**src/rtl/adder_seq_ctrl.sv**
```systemverilog
// ---------------------------------------------------------------------------
// adder_seq_ctrl
//
// Multi-cycle adder that reuses one SLICE-bit ripple-carry slice per cycle,
// working from the least significant slice upward. The carry between slices
// is kept in a register, so the full-width sum appears after NSLICE cycles.
// This trades latency for a much narrower adder.
//
// Ports:
//   clk        - single clock, all state updates on the rising edge
//   rst_n      - asynchronous, active-low reset
//   in_valid   - operands a, b, cin are valid
//   in_ready   - block can accept operands (high only in IDLE)
//   a, b       - WIDTH-bit unsigned operands
//   cin        - carry into slice 0
//   out_valid  - sum and cout are valid (high only in DONE)
//   out_ready  - consumer accepts the result
//   sum        - registered result, a + b + cin modulo 2^WIDTH
//   cout       - carry out of the top slice
//   busy       - high in RUN or DONE
// ---------------------------------------------------------------------------
module adder_seq_ctrl #(
    parameter int WIDTH = 16,
    parameter int SLICE = 2
) (
    input  logic             clk,
    input  logic             rst_n,
    input  logic             in_valid,
    output logic             in_ready,
    input  logic [WIDTH-1:0] a,
    input  logic [WIDTH-1:0] b,
    input  logic             cin,
    output logic             out_valid,
    input  logic             out_ready,
    output logic [WIDTH-1:0] sum,
    output logic             cout,
    output logic             busy
);

    localparam int NSLICE = WIDTH / SLICE;
    localparam int IDXW   = (NSLICE > 1) ? $clog2(NSLICE) : 1;
    localparam logic [IDXW-1:0] LAST_IDX = IDXW'(NSLICE - 1);

    // The slice arithmetic assumes the operand splits evenly into slices;
    // anything else is rejected while the design is being elaborated.
    if ((WIDTH % SLICE) != 0) begin : g_bad_cfg
        $error("adder_seq_ctrl: WIDTH must be an integer multiple of SLICE");
    end

    typedef enum logic [1:0] {
        IDLE = 2'd0,
        RUN  = 2'd1,
        DONE = 2'd2
    } state_t;

    state_t            state_q, state_d;
    logic [WIDTH-1:0]  a_q, a_d;
    logic [WIDTH-1:0]  b_q, b_d;
    logic              c_q, c_d;
    logic [IDXW-1:0]   idx_q, idx_d;
    logic [WIDTH-1:0]  sum_q, sum_d;
    logic              cout_q, cout_d;

    logic [SLICE-1:0]  a_slice;
    logic [SLICE-1:0]  b_slice;
    logic [SLICE:0]    slice_total;
    logic              accept;
    logic              last_slice;

    // Operands are only taken in IDLE; in_valid is ignored everywhere else,
    // so a handshake on the result side can never double as a new accept.
    assign accept     = (state_q == IDLE) && in_valid;
    assign last_slice = (idx_q == LAST_IDX);

    // State register. Reset drops any in-flight operation straight back to
    // IDLE so no partial result can ever be presented.
    always_ff @(posedge clk or negedge rst_n) begin
        if (!rst_n) begin
            state_q <= IDLE;
        end else begin
            state_q <= state_d;
        end
    end

    // Next-state logic: RUN lasts exactly NSLICE cycles, DONE waits as long
    // as the consumer applies backpressure.
    always_comb begin
        state_d = state_q;
        unique case (state_q)
            IDLE: if (accept)     state_d = RUN;
            RUN:  if (last_slice) state_d = DONE;
            DONE: if (out_ready)  state_d = IDLE;
            default:              state_d = IDLE;
        endcase
    end

    // Handshake and status outputs are pure decodes of the state.
    always_comb begin
        in_ready  = 1'b0;
        out_valid = 1'b0;
        busy      = 1'b0;
        unique case (state_q)
            IDLE: in_ready  = 1'b1;
            RUN:  busy      = 1'b1;
            DONE: begin
                out_valid = 1'b1;
                busy      = 1'b1;
            end
            default: in_ready = 1'b1;
        endcase
    end

    // Pick out the operand bits for the slice currently being added. A
    // compare-per-slice mux keeps every part select at a constant offset.
    always_comb begin
        a_slice = '0;
        b_slice = '0;
        for (int s = 0; s < NSLICE; s++) begin
            if (idx_q == IDXW'(s)) begin
                a_slice = a_q[s*SLICE +: SLICE];
                b_slice = b_q[s*SLICE +: SLICE];
            end
        end
    end

    // The one shared adder slice; its top bit is the carry into the next slice.
    assign slice_total = {1'b0, a_slice} + {1'b0, b_slice} + {{SLICE{1'b0}}, c_q};

    // Datapath update. On accept the operands are latched and the sum is
    // cleared; each RUN cycle fills in one slice of the sum and carries the
    // slice's carry-out forward. The index stops at the last slice instead
    // of wrapping, and the final carry becomes cout.
    always_comb begin
        a_d    = a_q;
        b_d    = b_q;
        c_d    = c_q;
        idx_d  = idx_q;
        sum_d  = sum_q;
        cout_d = cout_q;
        if (accept) begin
            a_d   = a;
            b_d   = b;
            c_d   = cin;
            idx_d = '0;
            sum_d = '0;
        end else if (state_q == RUN) begin
            for (int s = 0; s < NSLICE; s++) begin
                if (idx_q == IDXW'(s)) begin
                    sum_d[s*SLICE +: SLICE] = slice_total[SLICE-1:0];
                end
            end
            c_d = slice_total[SLICE];
            if (last_slice) begin
                cout_d = slice_total[SLICE];
            end else begin
                idx_d = idx_q + IDXW'(1);
            end
        end
    end

    // Datapath registers, all cleared by reset.
    always_ff @(posedge clk or negedge rst_n) begin
        if (!rst_n) begin
            a_q    <= '0;
            b_q    <= '0;
            c_q    <= 1'b0;
            idx_q  <= '0;
            sum_q  <= '0;
            cout_q <= 1'b0;
        end else begin
            a_q    <= a_d;
            b_q    <= b_d;
            c_q    <= c_d;
            idx_q  <= idx_d;
            sum_q  <= sum_d;
            cout_q <= cout_d;
        end
    end

    assign sum  = sum_q;
    assign cout = cout_q;

endmodule

```
**config.mk**
```make
export PLATFORM = asap7
export DESIGN_NAME = adder_seq_ctrl
export DESIGN_NICKNAME = d
export VERILOG_FILES = /design/src/rtl/adder_seq_ctrl.sv
export SDC_FILE = /design/constraint.sdc
export NUM_CORES = 1
export LEC_CHECK = 0
export BUFFER_PORTS_ARGS = -buffer_cell BUFx4_ASAP7_75t_R
export CAP_MARGIN = 20
export CORE_MARGIN = 1
export CORE_UTILIZATION = 50
export CORNER = BC
export CTS_CLUSTER_SIZE = 16
export DETAILED_ROUTE_END_ITERATION = 8
export GPL_ROUTABILITY_DRIVEN = 0
export GPL_TIMING_DRIVEN = 0
export PLACE_DENSITY_LB_ADDON = 0.05
export SLEW_MARGIN = 20
export SYNTH_ARGS = -nofsm -noshare
export SYNTH_HDL_FRONTEND = slang
export SYNTH_SLANG_ARGS = --single-unit
```
**constraint.sdc**
```tcl
# times in ps, capacitances in fF
create_clock -name clk -period 680 [get_ports clk]
set_clock_uncertainty 20 [all_clocks]
set_input_delay 102 -clock clk [delete_from_list [all_inputs] [get_ports clk]]
set_output_delay 102 -clock clk [all_outputs]
set_load 3 [all_outputs]
```
* After elaboration in Yosys (flattened, before gate mapping)
Index checks and enable logic that the tools add are counted. Widths: inputs -> output; s select.
Word-level totals: register bits after elaboration 55, input bits 37
Operators by class: add/subtract/negate cells 3, eq/ne operators 13, muxes and demuxes 38, bitwise logic cells 1, reductions and logical operators 24
Operators by type and width (count):
- $mux 2 | 27
- $mux 16 | 2
- $reduce_and 2->1 | 9
- $reduce_bool 2->1 | 9
- $eq 3x3->1 const B | 4
- $mux 3 | 3
- $ne 2x2->1 const B | 4
- $eq 3x2->1 const B | 2
- $pmux 2 s3 | 1
- $reduce_and 3->1 | 2
- $mux 1 | 5
- $add 2x2->3 | 1
- $add 3x1->3 | 1
- $add 3x1->3 const B | 1
- $eq 3x1->1 const B | 1
- $logic_not 3->1 | 1
- $eq 2x1->1 const B | 1
- $eq 2x2->1 const B | 1
- $logic_not 2->1 | 1
- $reduce_or 2->1 | 1
- $logic_and 1x1->1 | 1
- $not 1->1 | 1

* Depth between registers and ports, before layout
Gate-level depths: netlist of run 1.
depth in word-level cells 14, gate-level depth with buffers 12, mapped depth without buffers 10

* Least setup slack after synthesis of run 1
Ideal clock, no wire load.
path kind register -> register, start reg idx_q[2], end reg sum_q[13], in the netlist sum[13], data arrival time 293.5 ps, required time 645.2 ps, path slack 351.7 ps, stages on the path, launching flop included 10, path buffers 1, cell sequence DFFASRHQNx1 > BUFx3 > OA211x2 > OA21x2 > OR3x1 > FAx1 > INVx1 > FAx1 > INVx1 > OA211x2
Between the ends: longest elaborated chain between the ends 14
Ends and longest elaborated chain:
- from (decl) | line 60 | logic [IDXW-1:0] idx_q, idx_d;
- from (signal assigned) | line 174 | idx_q <= idx_d;
- $logic_not 3->1 | line 119 | if (idx_q == IDXW'(s)) begin
- $mux 2 (8 in a row) | line 119
- $add 2x2->3 | line 127 | assign slice_total = {1'b0, a_slice} + {1'b0, b_slice} + {{SLICE{1'b0}}, c_q};
- $add 3x1->3 | line 127
- $mux 2 | line 148 | if (idx_q == IDXW'(s)) begin
- $mux 16 | line 146 | end else if (state_q == RUN) begin
- $mux 16 | line 140 | if (accept) begin
- to (signal assigned) | line 175 | sum_q <= sum_d;
- to (decl) | line 61 | logic [WIDTH-1:0] sum_q, sum_d;
Parallel ways exist; a longest one is shown, timed or not. The select of a mux whose other input is x is not followed. A chain may end at the register's enable or synchronous reset.

* Worst setup path after layout of run 1
start reg idx_q[2], end reg sum_q[15], in the netlist sum[15]
Same word-level chain as after synthesis.

==> results of run 1 <==
==> worst min-delay path by stage <==
stage	startpoint	end	slack, ps	depth (start not counted)
2_1_floorplan	sum[0]	sum[0]	25	2
3_3_place_gp	sum[10]	sum[10]	26	2
3_5_place_dp	sum[0]	sum[0]	27	2
4_1_cts	sum[9]	sum[9]	28	2
5_1_grt	sum[0]	sum[0]	29	2
6_report	sum[9]	sum[9]	28	2
==> metal layers <==
metal / share of wire / vias up / GRT usage
M7: 0 / - / 0
M6: 0 / 0 / 0
M5: 0.030 / 0 / 0.0227
M4: 0.11 / 31 / 0.0258
M3: 0.47 / 219 / 0.164
M2: 0.39 / 1662 / 0.207
M1: - / 1171 / -
==> sequential cells by signal (all words and copies together), names as in the netlist <==
register  flops
b_q          16
state_q       2
a_q          16
idx_q         3
sum          16
c_q           1
cout          1
==> cell type report <==
| type | count | area, sq um | area share |
|---|---|---|---|
| flip-flops and latches | 55 | 20.8 | 0.397 |
| multi-input cells | 179 | 17.2 | 0.327 |
| repair buffers | 56 | 5.72 | 0.109 |
| tie cells | 55 | 2.41 | 0.0458 |
| well taps | 66 | 1.92 | 0.0366 |
| plain buffers | 21 | 1.88 | 0.0358 |
| inverters | 42 | 1.85 | 0.0352 |
| clock buffers | 8 | 0.744 | 0.0142 |
==> synthesized netlist by cell type (2+ instances only) <==
cell         number  share of area
DFFASRHQNx1      55           0.50
OAI21x1           7          0.020
OR5x1             4          0.011
AND3x1           10          0.021
OR3x1            10          0.021
OA21x2            4         0.0098
AO21x1           44          0.092
OR4x1            15          0.037
BUFx2            13          0.023
INVx1            41          0.043
NOR2x1           29          0.061
AND4x1            6          0.015
NAND2x1          19          0.040
BUFx3             6          0.013
FAx1              2         0.0098
AO32x1            2         0.0056
OA211x2          13          0.036
AND2x2           12          0.025
==> report_power, final <==
part | switching (mW) | internal, mW | leakage (nW) | total, mW
Sequential | 0.0367 | 0.197 | 6.23 | 0.234
Combinational | 0.253 | 0.204 | 18.2 | 0.457
Clock | 0.0363 | 0.0238 | 0.533 | 0.0602
==> per-stage QoR <==
| stage | utilization | cells |
|---|---|---|
| 2_1_floorplan | - | 352 |
| 3_3_place_gp | 0.641 | 474 |
| 3_5_place_dp | 0.641 | 474 |
| 4_1_cts | 0.650 | 482 |
| 5_1_grt | 0.650 | 482 |
| 6_report | 0.650 | 482 |
==> cells by family (layout without fill, tap and decap cells) <==
| logic type | Yosys count | count (layout) | share of synthesized area |
|---|---|---|---|
| compound gates | 71 | 71 | 0.168 |
| fa+ha+maj | 2 | 2 | 0.00977 |
| buf+inv | 63 | 127 | 0.0893 |
| flops | 55 | 55 | 0.499 |
| other cells | 1 | 55 | 0.00105 |
| simple gates | 106 | 106 | 0.233 |
==> critical path: cells and delay by family (launching register included) <==
family	cells	cell delay (ps)
fa+ha+maj	2	102
buf+inv	3	79
compound gates	3	76
flops	1	62
simple gates	1	24
==> results.toml, run 1 <==
[floorplanning]
ios = 57
dieWidth_um = 11.1
initial_core_util = 0.517
fp-row-count = 33
fp.dieH_um = 11.1
die_area_sq_um = 124
fp.coreArea_sq_um = 80.8

[clocking]
insertion_delay_ps = 44
clockBufferDepth = 2
htreeDepth = 2
numCtsBuffers = 5
cts.hold.buffers_added = 0
cts_tree = "built"
cts_setup_buffers = 0
cts_root_buf = "BUFx2"
clock_sinks = 55
cts_resized = 0
path_clk_slew_ps = 34

[global_route]
gr-usage-all-layers = 0.0854
grt_max_degree = 56
grt_pass1_vias = 2938
grt.overflow.total = 0
grt_pass1_wl_um = 1370

[timing]
fmax_mhz = 2650
worst_slew_pin_slew_ps = 126
finalCritPeriodShare = 0.556
setup_slack_ps = 302
whs_ps = 27.6
tns_ps = 0
slew_headroom = 0.608
layout_min_cycle_time_ps = 378
slew_viol_final = 0
grt_setup_unrepaired = "no"
setup_viol_count_final = 0
final_hold_viol_count = 0

[worst_setup_path]
reg2reg_to = "sum[15]"
worstPathRequired_ps = 689
r2r_start = "idx_q[2]"
r2r_cells = 9
critical_path.max_stage_delay_ps = 86
worstPathCellList = "BUFx3 -> OA211x2 -> OA21x2 -> OR3x1 -> FAx1 -> INVx1 -> FAx1 -> INVx1 -> OA211x2"
cp_slowest_cell = "FAx1"
cp-end-kind = "flip-flop"
critPathLaunchType = "flip-flop"
endpoint = "sum[15]"
crit_fanout = 10
cp_data_arrival_time_ps = 387
r2r_slack_ps = 302
startpoint = "idx_q[2]"
worst-setup-path-type = "flip-flop to flip-flop"

[route]
antenna_left = 0
wl_m2_um = 321
drt_pass1_iterations = 2
routed_wl_um = 825
wl_per_cell_um = 1.71
m3_length_um = 390
vias_per_cell = 6.40
via_count = 3083
route.m4.wl_um = 87
drtIter0Drc = 88
post-route-drc-count = 0

[cells_and_area]
final_cell_mix = "BUFx4 (56), DFFASRHQNx1 (55), TIEHIx1 (55)"
drive_above_1_share = 0.276
antenna-diode-count = 0
finalNetCount = 454
area_growth_pct = 25.7
n_fill_cell = 459
layout_commonest_cell = "BUFx4"
fin_area_sq_um = 52.5

[worst_hold_path]
hold_class = "flip-flop to flip-flop"

[synth]
syn-instance-count = 298
ys_types = 24
synth-async-reset-ratio = 1.00
ys_ff_latch = 55
synthFlopType = "DFFASRHQNx1"
synthesis.area_sq_um = 41.8
synth_warnings = 1
syn_area_per_cell_sq_um = 0.140
yosysSeqAreaShare = 0.499

[placement]
portBuffers = 56
placed_cell_area_sq_um = 51.8
dp_worst_setup_slack_ps = 311
dp_hpwl_um = 629

[power_and_ir_drop]
leakagePower_nw = 25.0
p_total_mw = 0.751
ir_drop_uv = 3310
p_per_area_nw_per_um2 = 14300

[run_status]
run_status = "finished clean"

[flow_run]
max-cap-violations = 0
Power figures use the tool's default switching activity.
==> inputs of run 2 (changes only) <==
ABC_AREA = 1   (was default)
clock period = 341 ps   (was 680 ps; I/O delays follow)
==> run 2 against run 1 <==
Effect of this change: via count fell by 0.36%; cell count grew 13%; sequential cell count unchanged; wire length fell by 0.48%; sequential share of layout area down 4.2 points; final area rose by 12%; non-clock buffer count is 15 higher; synthesized cell count up 11%; combinational power increased by 110%; critical endpoint is now sum[13]; clock power up 110%; count of clock-buffer cells in the layout stayed put; die area rose by 8.4%.
==> results.toml, run 2 <==
[run_status]
run_status = "finished clean"

[cells_and_area]
drive_above_1_share = 0.319
final_cell_mix = "BUFx4 (56), INVx1 (55), DFFASRHQNx1 (55), TIEHIx1 (55), NAND2x1 (47)"
layout_commonest_cell = "BUFx4"
area_growth_pct = 27.4
antenna-diode-count = 0
fin_cells = 543
finalNetCount = 511
n_fill_cell = 522

[timing]
layout_min_cycle_time_ps = 320
final_hold_viol_count = 0
worst_slew_pin_slew_ps = 136
slew_viol_final = 0
slew_headroom = 0.575
fmax_mhz = 3130
grt_setup_unrepaired = "no"
finalCritPeriodShare = 0.938
setup_viol_count_final = 0
tns_ps = 0

[route]
wl_per_cell_um = 1.51
drtIter0Drc = 23
routed_wl_um = 821
drt_pass1_iterations = 3
via_count = 3072
post-route-drc-count = 0
vias_per_cell = 5.66
antenna_left = 0

[clocking]
cts_resized = 0
clock_sinks = 55
cts_root_buf = "BUFx2"
numCtsBuffers = 5
path_clk_slew_ps = 36
cts_tree = "built"
clockBufferDepth = 2
htreeDepth = 2
insertion_delay_ps = 44

[worst_setup_path]
r2r_start = "idx_q[0]"
reg2reg_to = "sum[13]"
startpoint = "idx_q[0]"
cp-end-kind = "flip-flop"
worst-setup-path-type = "flip-flop to flip-flop"
cp_data_arrival_time_ps = 342
r2r_slack_ps = 21
endpoint = "sum[13]"
worstPathRequired_ps = 363
r2r_cells = 13
crit_fanout = 8
critPathLaunchType = "flip-flop"

[synth]
syn-instance-count = 332
synth_warnings = 1
synth_largest_area_cell = "DFFASRHQNx1"
synth_top_area_frac = 0.452
ys_ff_latch = 55
yosysSeqAreaShare = 0.452
ys_types = 25
synth-async-reset-ratio = 1.00
synthesis.area_sq_um = 46.1
synthFlopType = "DFFASRHQNx1"
ys_top_cells_by_area = "DFFASRHQNx1 (45%), NAND2x1 (8.9%), AO21x1 (7.8%)"
syn_area_per_cell_sq_um = 0.139
synth_common_cells = "DFFASRHQNx1 (55), INVx1 (55), NAND2x1 (47)"

[floorplanning]
fp.dieH_um = 11.6
fp.coreArea_sq_um = 90.3
dieWidth_um = 11.6
die_area_sq_um = 135
fp-row-count = 35
ios = 57
initial_core_util = 0.510

[power_and_ir_drop]
leakagePower_nw = 30.0
ir_drop_uv = 7930
p_per_area_nw_per_um2 = 25800

[placement]
dp_hpwl_um = 619
place_inst = 512
portBuffers = 56

[global_route]
gr-usage-all-layers = 0.0785
grt_max_degree = 56
grt_pass1_wl_um = 1380
grt.overflow.total = 0
grt_pass1_vias = 3034

[worst_hold_path]
hold_class = "input port to asynchronous set/reset pin"

[flow_run]
max-cap-violations = 0
==> run 2: worst min path at each step <==
stage | end | cells after the start | start
after floorplan | a_q[0] | 0 | rst_n
after global placement | sum[9] | 1 | sum[9]
after detailed placement | sum[4] | 1 | sum[4]
after CTS | a_q[8] | 2 | a[8]
after global routing | a_q[11] | 2 | a[11]
final | sum[12] | 2 | rst_n
==> run 2: logic make-up (layout without fill, tap and decap cells) <==
kind of cell               count (synthesis)  in the layout  synth area share
other                                      1             55          0.000949
buffers and inverters                     73            160            0.0908
AOI/OAI and AO/OA                         68             68             0.145
and+or+nand+nor                          133            133             0.302
DFF                                       55             55             0.452
adders and majority gates                  2              2           0.00886
==> run 2: power by group <==
group          switching [mW]  total, mW  internal [mW]
Sequential             0.0513      0.419          0.368
Combinational           0.585      0.974          0.389
Clock                  0.0737      0.124         0.0502
Total                   0.710       1.52          0.807
==> run 2: critical path, cell delays in order (launching register included) <==
cell and delay (ps):
DFFASRHQNx1 57, BUFx3 22, INVx5 8, NOR2x2 22
NAND3x1 18, NAND2x1 9, NOR2x1 9, NAND2x1 11
FAx1 18, INVx1 12, FAx1 46, NOR2x2 29
NAND2x1 20, OAI21x1 10
==> run 2: area by class of cell <==
class	count	area (sq um)	area share
tie	55	2.41	0.0410
sequential	55	20.8	0.355
inverter	60	2.83	0.0482
clock buffer	8	0.787	0.0134
multi-input combinational	203	21.0	0.358
tap	70	2.04	0.0348
timing repair buffer	79	7.44	0.127
buffer	13	1.36	0.0231
==> run 2: through the flow <==
| stage | total power, mW | hold slack (ps) | instance area (sq um) | setup WS [ps] | util |
|---|---|---|---|---|---|
| 6_report | 1.52 | 0.482 | 58.7 | 21.1 | 0.650 |
| 5_1_grt | 1.58 | 0.0607 | 58.7 | 9.22 | 0.650 |
| 4_1_cts | 1.51 | 1.03 | 57.0 | 5.69 | 0.631 |
| 3_5_place_dp | 1.39 | 18.2 | 56.2 | 10.6 | 0.622 |
| 3_3_place_gp | 1.38 | 18.1 | 56.2 | 14.4 | 0.622 |
| 2_1_floorplan | 1.24 | 14.2 | 48.5 | 35.6 | - |
==> run 2: layer usage <==
| metal | wire length (um) | vias to the layer above | GRT usage |
|---|---|---|---|
| M7 | 0 | - | 0 |
| M1 | - | 1237 | - |
| M2 | 293 | 1659 | 0.162 |
| M6 | 0 | 0 | 0 |
| M5 | 36 | 0 | 0.0254 |
| M4 | 63 | 36 | 0.0251 |
| M3 | 427 | 140 | 0.170 |
==> run 2: repair_timing <==
| action | in CTS | in global routing |
|---|---|---|
| endpoints found under the setup margin | 0 | 8 |
| setup buffers | 0 | 3 |
| endpoints found under the hold margin | 0 | 21 |
| hold buffers | 0 | 20 |
==> inputs of run 3 (changes only) <==
CORE_UTILIZATION = 35   (was 50)
PLACE_DENSITY = 0.61   (was default)
PLACE_DENSITY_LB_ADDON = default   (was 0.05)
==> run 3 against run 2 <==
Effect of this change: count of clock-buffer cells in the layout unchanged; final area shrank 0.92%; first-iteration DRC count rose by 150%; sequential cell count stayed put; cell count shrank 0.18%; clock power is 14% higher; highest routed layer unchanged; worst hold slack better by 0.81 ps; largest power group unchanged.
==> results.toml, run 3 (synthesis results as in run 2) <==
[clocking]
clock_sinks = 55
insertion_delay_ps = 45
cts_resized = 0
cts_tree = "built"
htreeDepth = 2
cts_root_buf = "BUFx4"
path_clk_slew_ps = 23
clockBufferDepth = 2
numCtsBuffers = 5

[worst_setup_path]
crit_fanout = 8
r2r_cells = 13
worstPathRequired_ps = 362
startpoint = "idx_q[0]"
worst-setup-path-type = "flip-flop to flip-flop"
cp-end-kind = "flip-flop"
r2r_start = "idx_q[0]"
critPathLaunchType = "flip-flop"
cp_data_arrival_time_ps = 339

[timing]
setup_slack_ps = 23.0
slew_viol_final = 0
final_hold_viol_count = 0
fmax_mhz = 3150
layout_min_cycle_time_ps = 318
slew_headroom = 0.683
grt_setup_unrepaired = "no"
setup_viol_count_final = 0
finalCritPeriodShare = 0.932
whs_ps = 1.30
worst_slew_pin_slew_ps = 101
tns_ps = 0

[run_status]
run_status = "finished clean"

[floorplanning]
fp.coreArea_sq_um = 130
die_area_sq_um = 182
ios = 57
initial_core_util = 0.355
fp-row-count = 42
dieWidth_um = 13.5
fp.dieH_um = 13.5

[power_and_ir_drop]
ir_drop_uv = 7710
p_total_mw = 1.53
p_per_area_nw_per_um2 = 26300
leakagePower_nw = 29.5

[worst_hold_path]
hold_depth = 2
hp-start = "a[5]"
hold_class = "input port to flip-flop"

[global_route]
grt_pass1_wl_um = 1430
grt_pass1_vias = 3006
grt_max_degree = 56
gr-usage-all-layers = 0.0621
grt.overflow.total = 0

[cells_and_area]
drive_above_1_share = 0.297
n_fill_cell = 699
area_growth_pct = 26.2
finalNetCount = 496
layout_commonest_cell = "BUFx4"
final_cell_mix = "BUFx4 (61), INVx1 (55), DFFASRHQNx1 (55), TIEHIx1 (55), NAND2x1 (47)"
antenna-diode-count = 0

[route]
wl_m2_um = 349
antenna_left = 0
route.m4.wl_um = 57
routed_wl_um = 867
drtIter0Drc = 57
m3_length_um = 432
drt_pass1_iterations = 3
vias_per_cell = 5.52
post-route-drc-count = 0
via_count = 2991
wl_per_cell_um = 1.60

[flow_run]
max-cap-violations = 0

[placement]
dp_hpwl_um = 665
portBuffers = 56
dp_worst_setup_slack_ps = 8.71
-- run 3: cell count changes in the layout (fill, tap and decap cells not counted) --
cell   delta
BUFx2    -20
BUFx4     +5
-- run 3: path summary, 6_finish.rpt --
check,endpoint,slack [ps]
min reg2reg,sum[4],18
max reg2reg,sum[9],23
max in group asynchronous,a_q[14],273
min in group asynchronous,sum[7],1
max,sum[9],23
min,a_q[5],1
-- run 3: per-stage QoR --
stage / std cells / cell area [sq um] / util
2_1_floorplan: 386 / 48.5 / -
3_3_place_gp: 526 / 56.6 / 0.436
3_5_place_dp: 526 / 56.6 / 0.436
4_1_cts: 534 / 57.6 / 0.443
5_1_grt: 542 / 58.2 / 0.448
6_report: 542 / 58.2 / 0.448
-- run 3: final cells by class --
| class | instances | area, sq um | area share |
|---|---|---|---|
| sequential | 55 | 20.8 | 0.358 |
| tap | 84 | 2.45 | 0.0421 |
| multi-input combinational | 203 | 21.0 | 0.361 |
| tie | 55 | 2.41 | 0.0413 |
| buffer | 13 | 1.36 | 0.0233 |
| inverter | 60 | 2.83 | 0.0486 |
| timing repair buffer | 64 | 6.34 | 0.109 |
| clock buffer | 8 | 0.933 | 0.0160 |
-- run 3: power by group --
part	switching [mW]	internal [mW]
Clock	0.0752	0.0655
Combinational	0.585	0.386
Sequential	0.0512	0.368
-- run 3: worst max-delay path, cell delays in order, from the launching register on --
cell and delay (ps):
DFFASRHQNx1 54, BUFx3 22, INVx5 8, NOR2x2 23, NAND3x1 18, NAND2x1 9, NOR2x1 9, NAND2x1 11
FAx1 18, INVx1 12, FAx1 45, NOR2x2 29, NAND2x1 20, OAI21x1 10
-- run 3: metal layers --
metal / share of wire / track usage / vias up
M7: 0 / 0 / -
M6: 0 / 0 / 0
M5: 0.033 / 0.0169 / 0
M4: 0.066 / 0.0208 / 29
M3: 0.50 / 0.129 / 112
M2: 0.40 / 0.136 / 1643
M1: - / - / 1207
-- run 3: timing repair --
item                                   in CTS  in global routing
setup endpoints to repair                   0                  8
setup buffers                               0                  3
hold buffers                                0                  5
endpoints found under the hold margin       0                  5
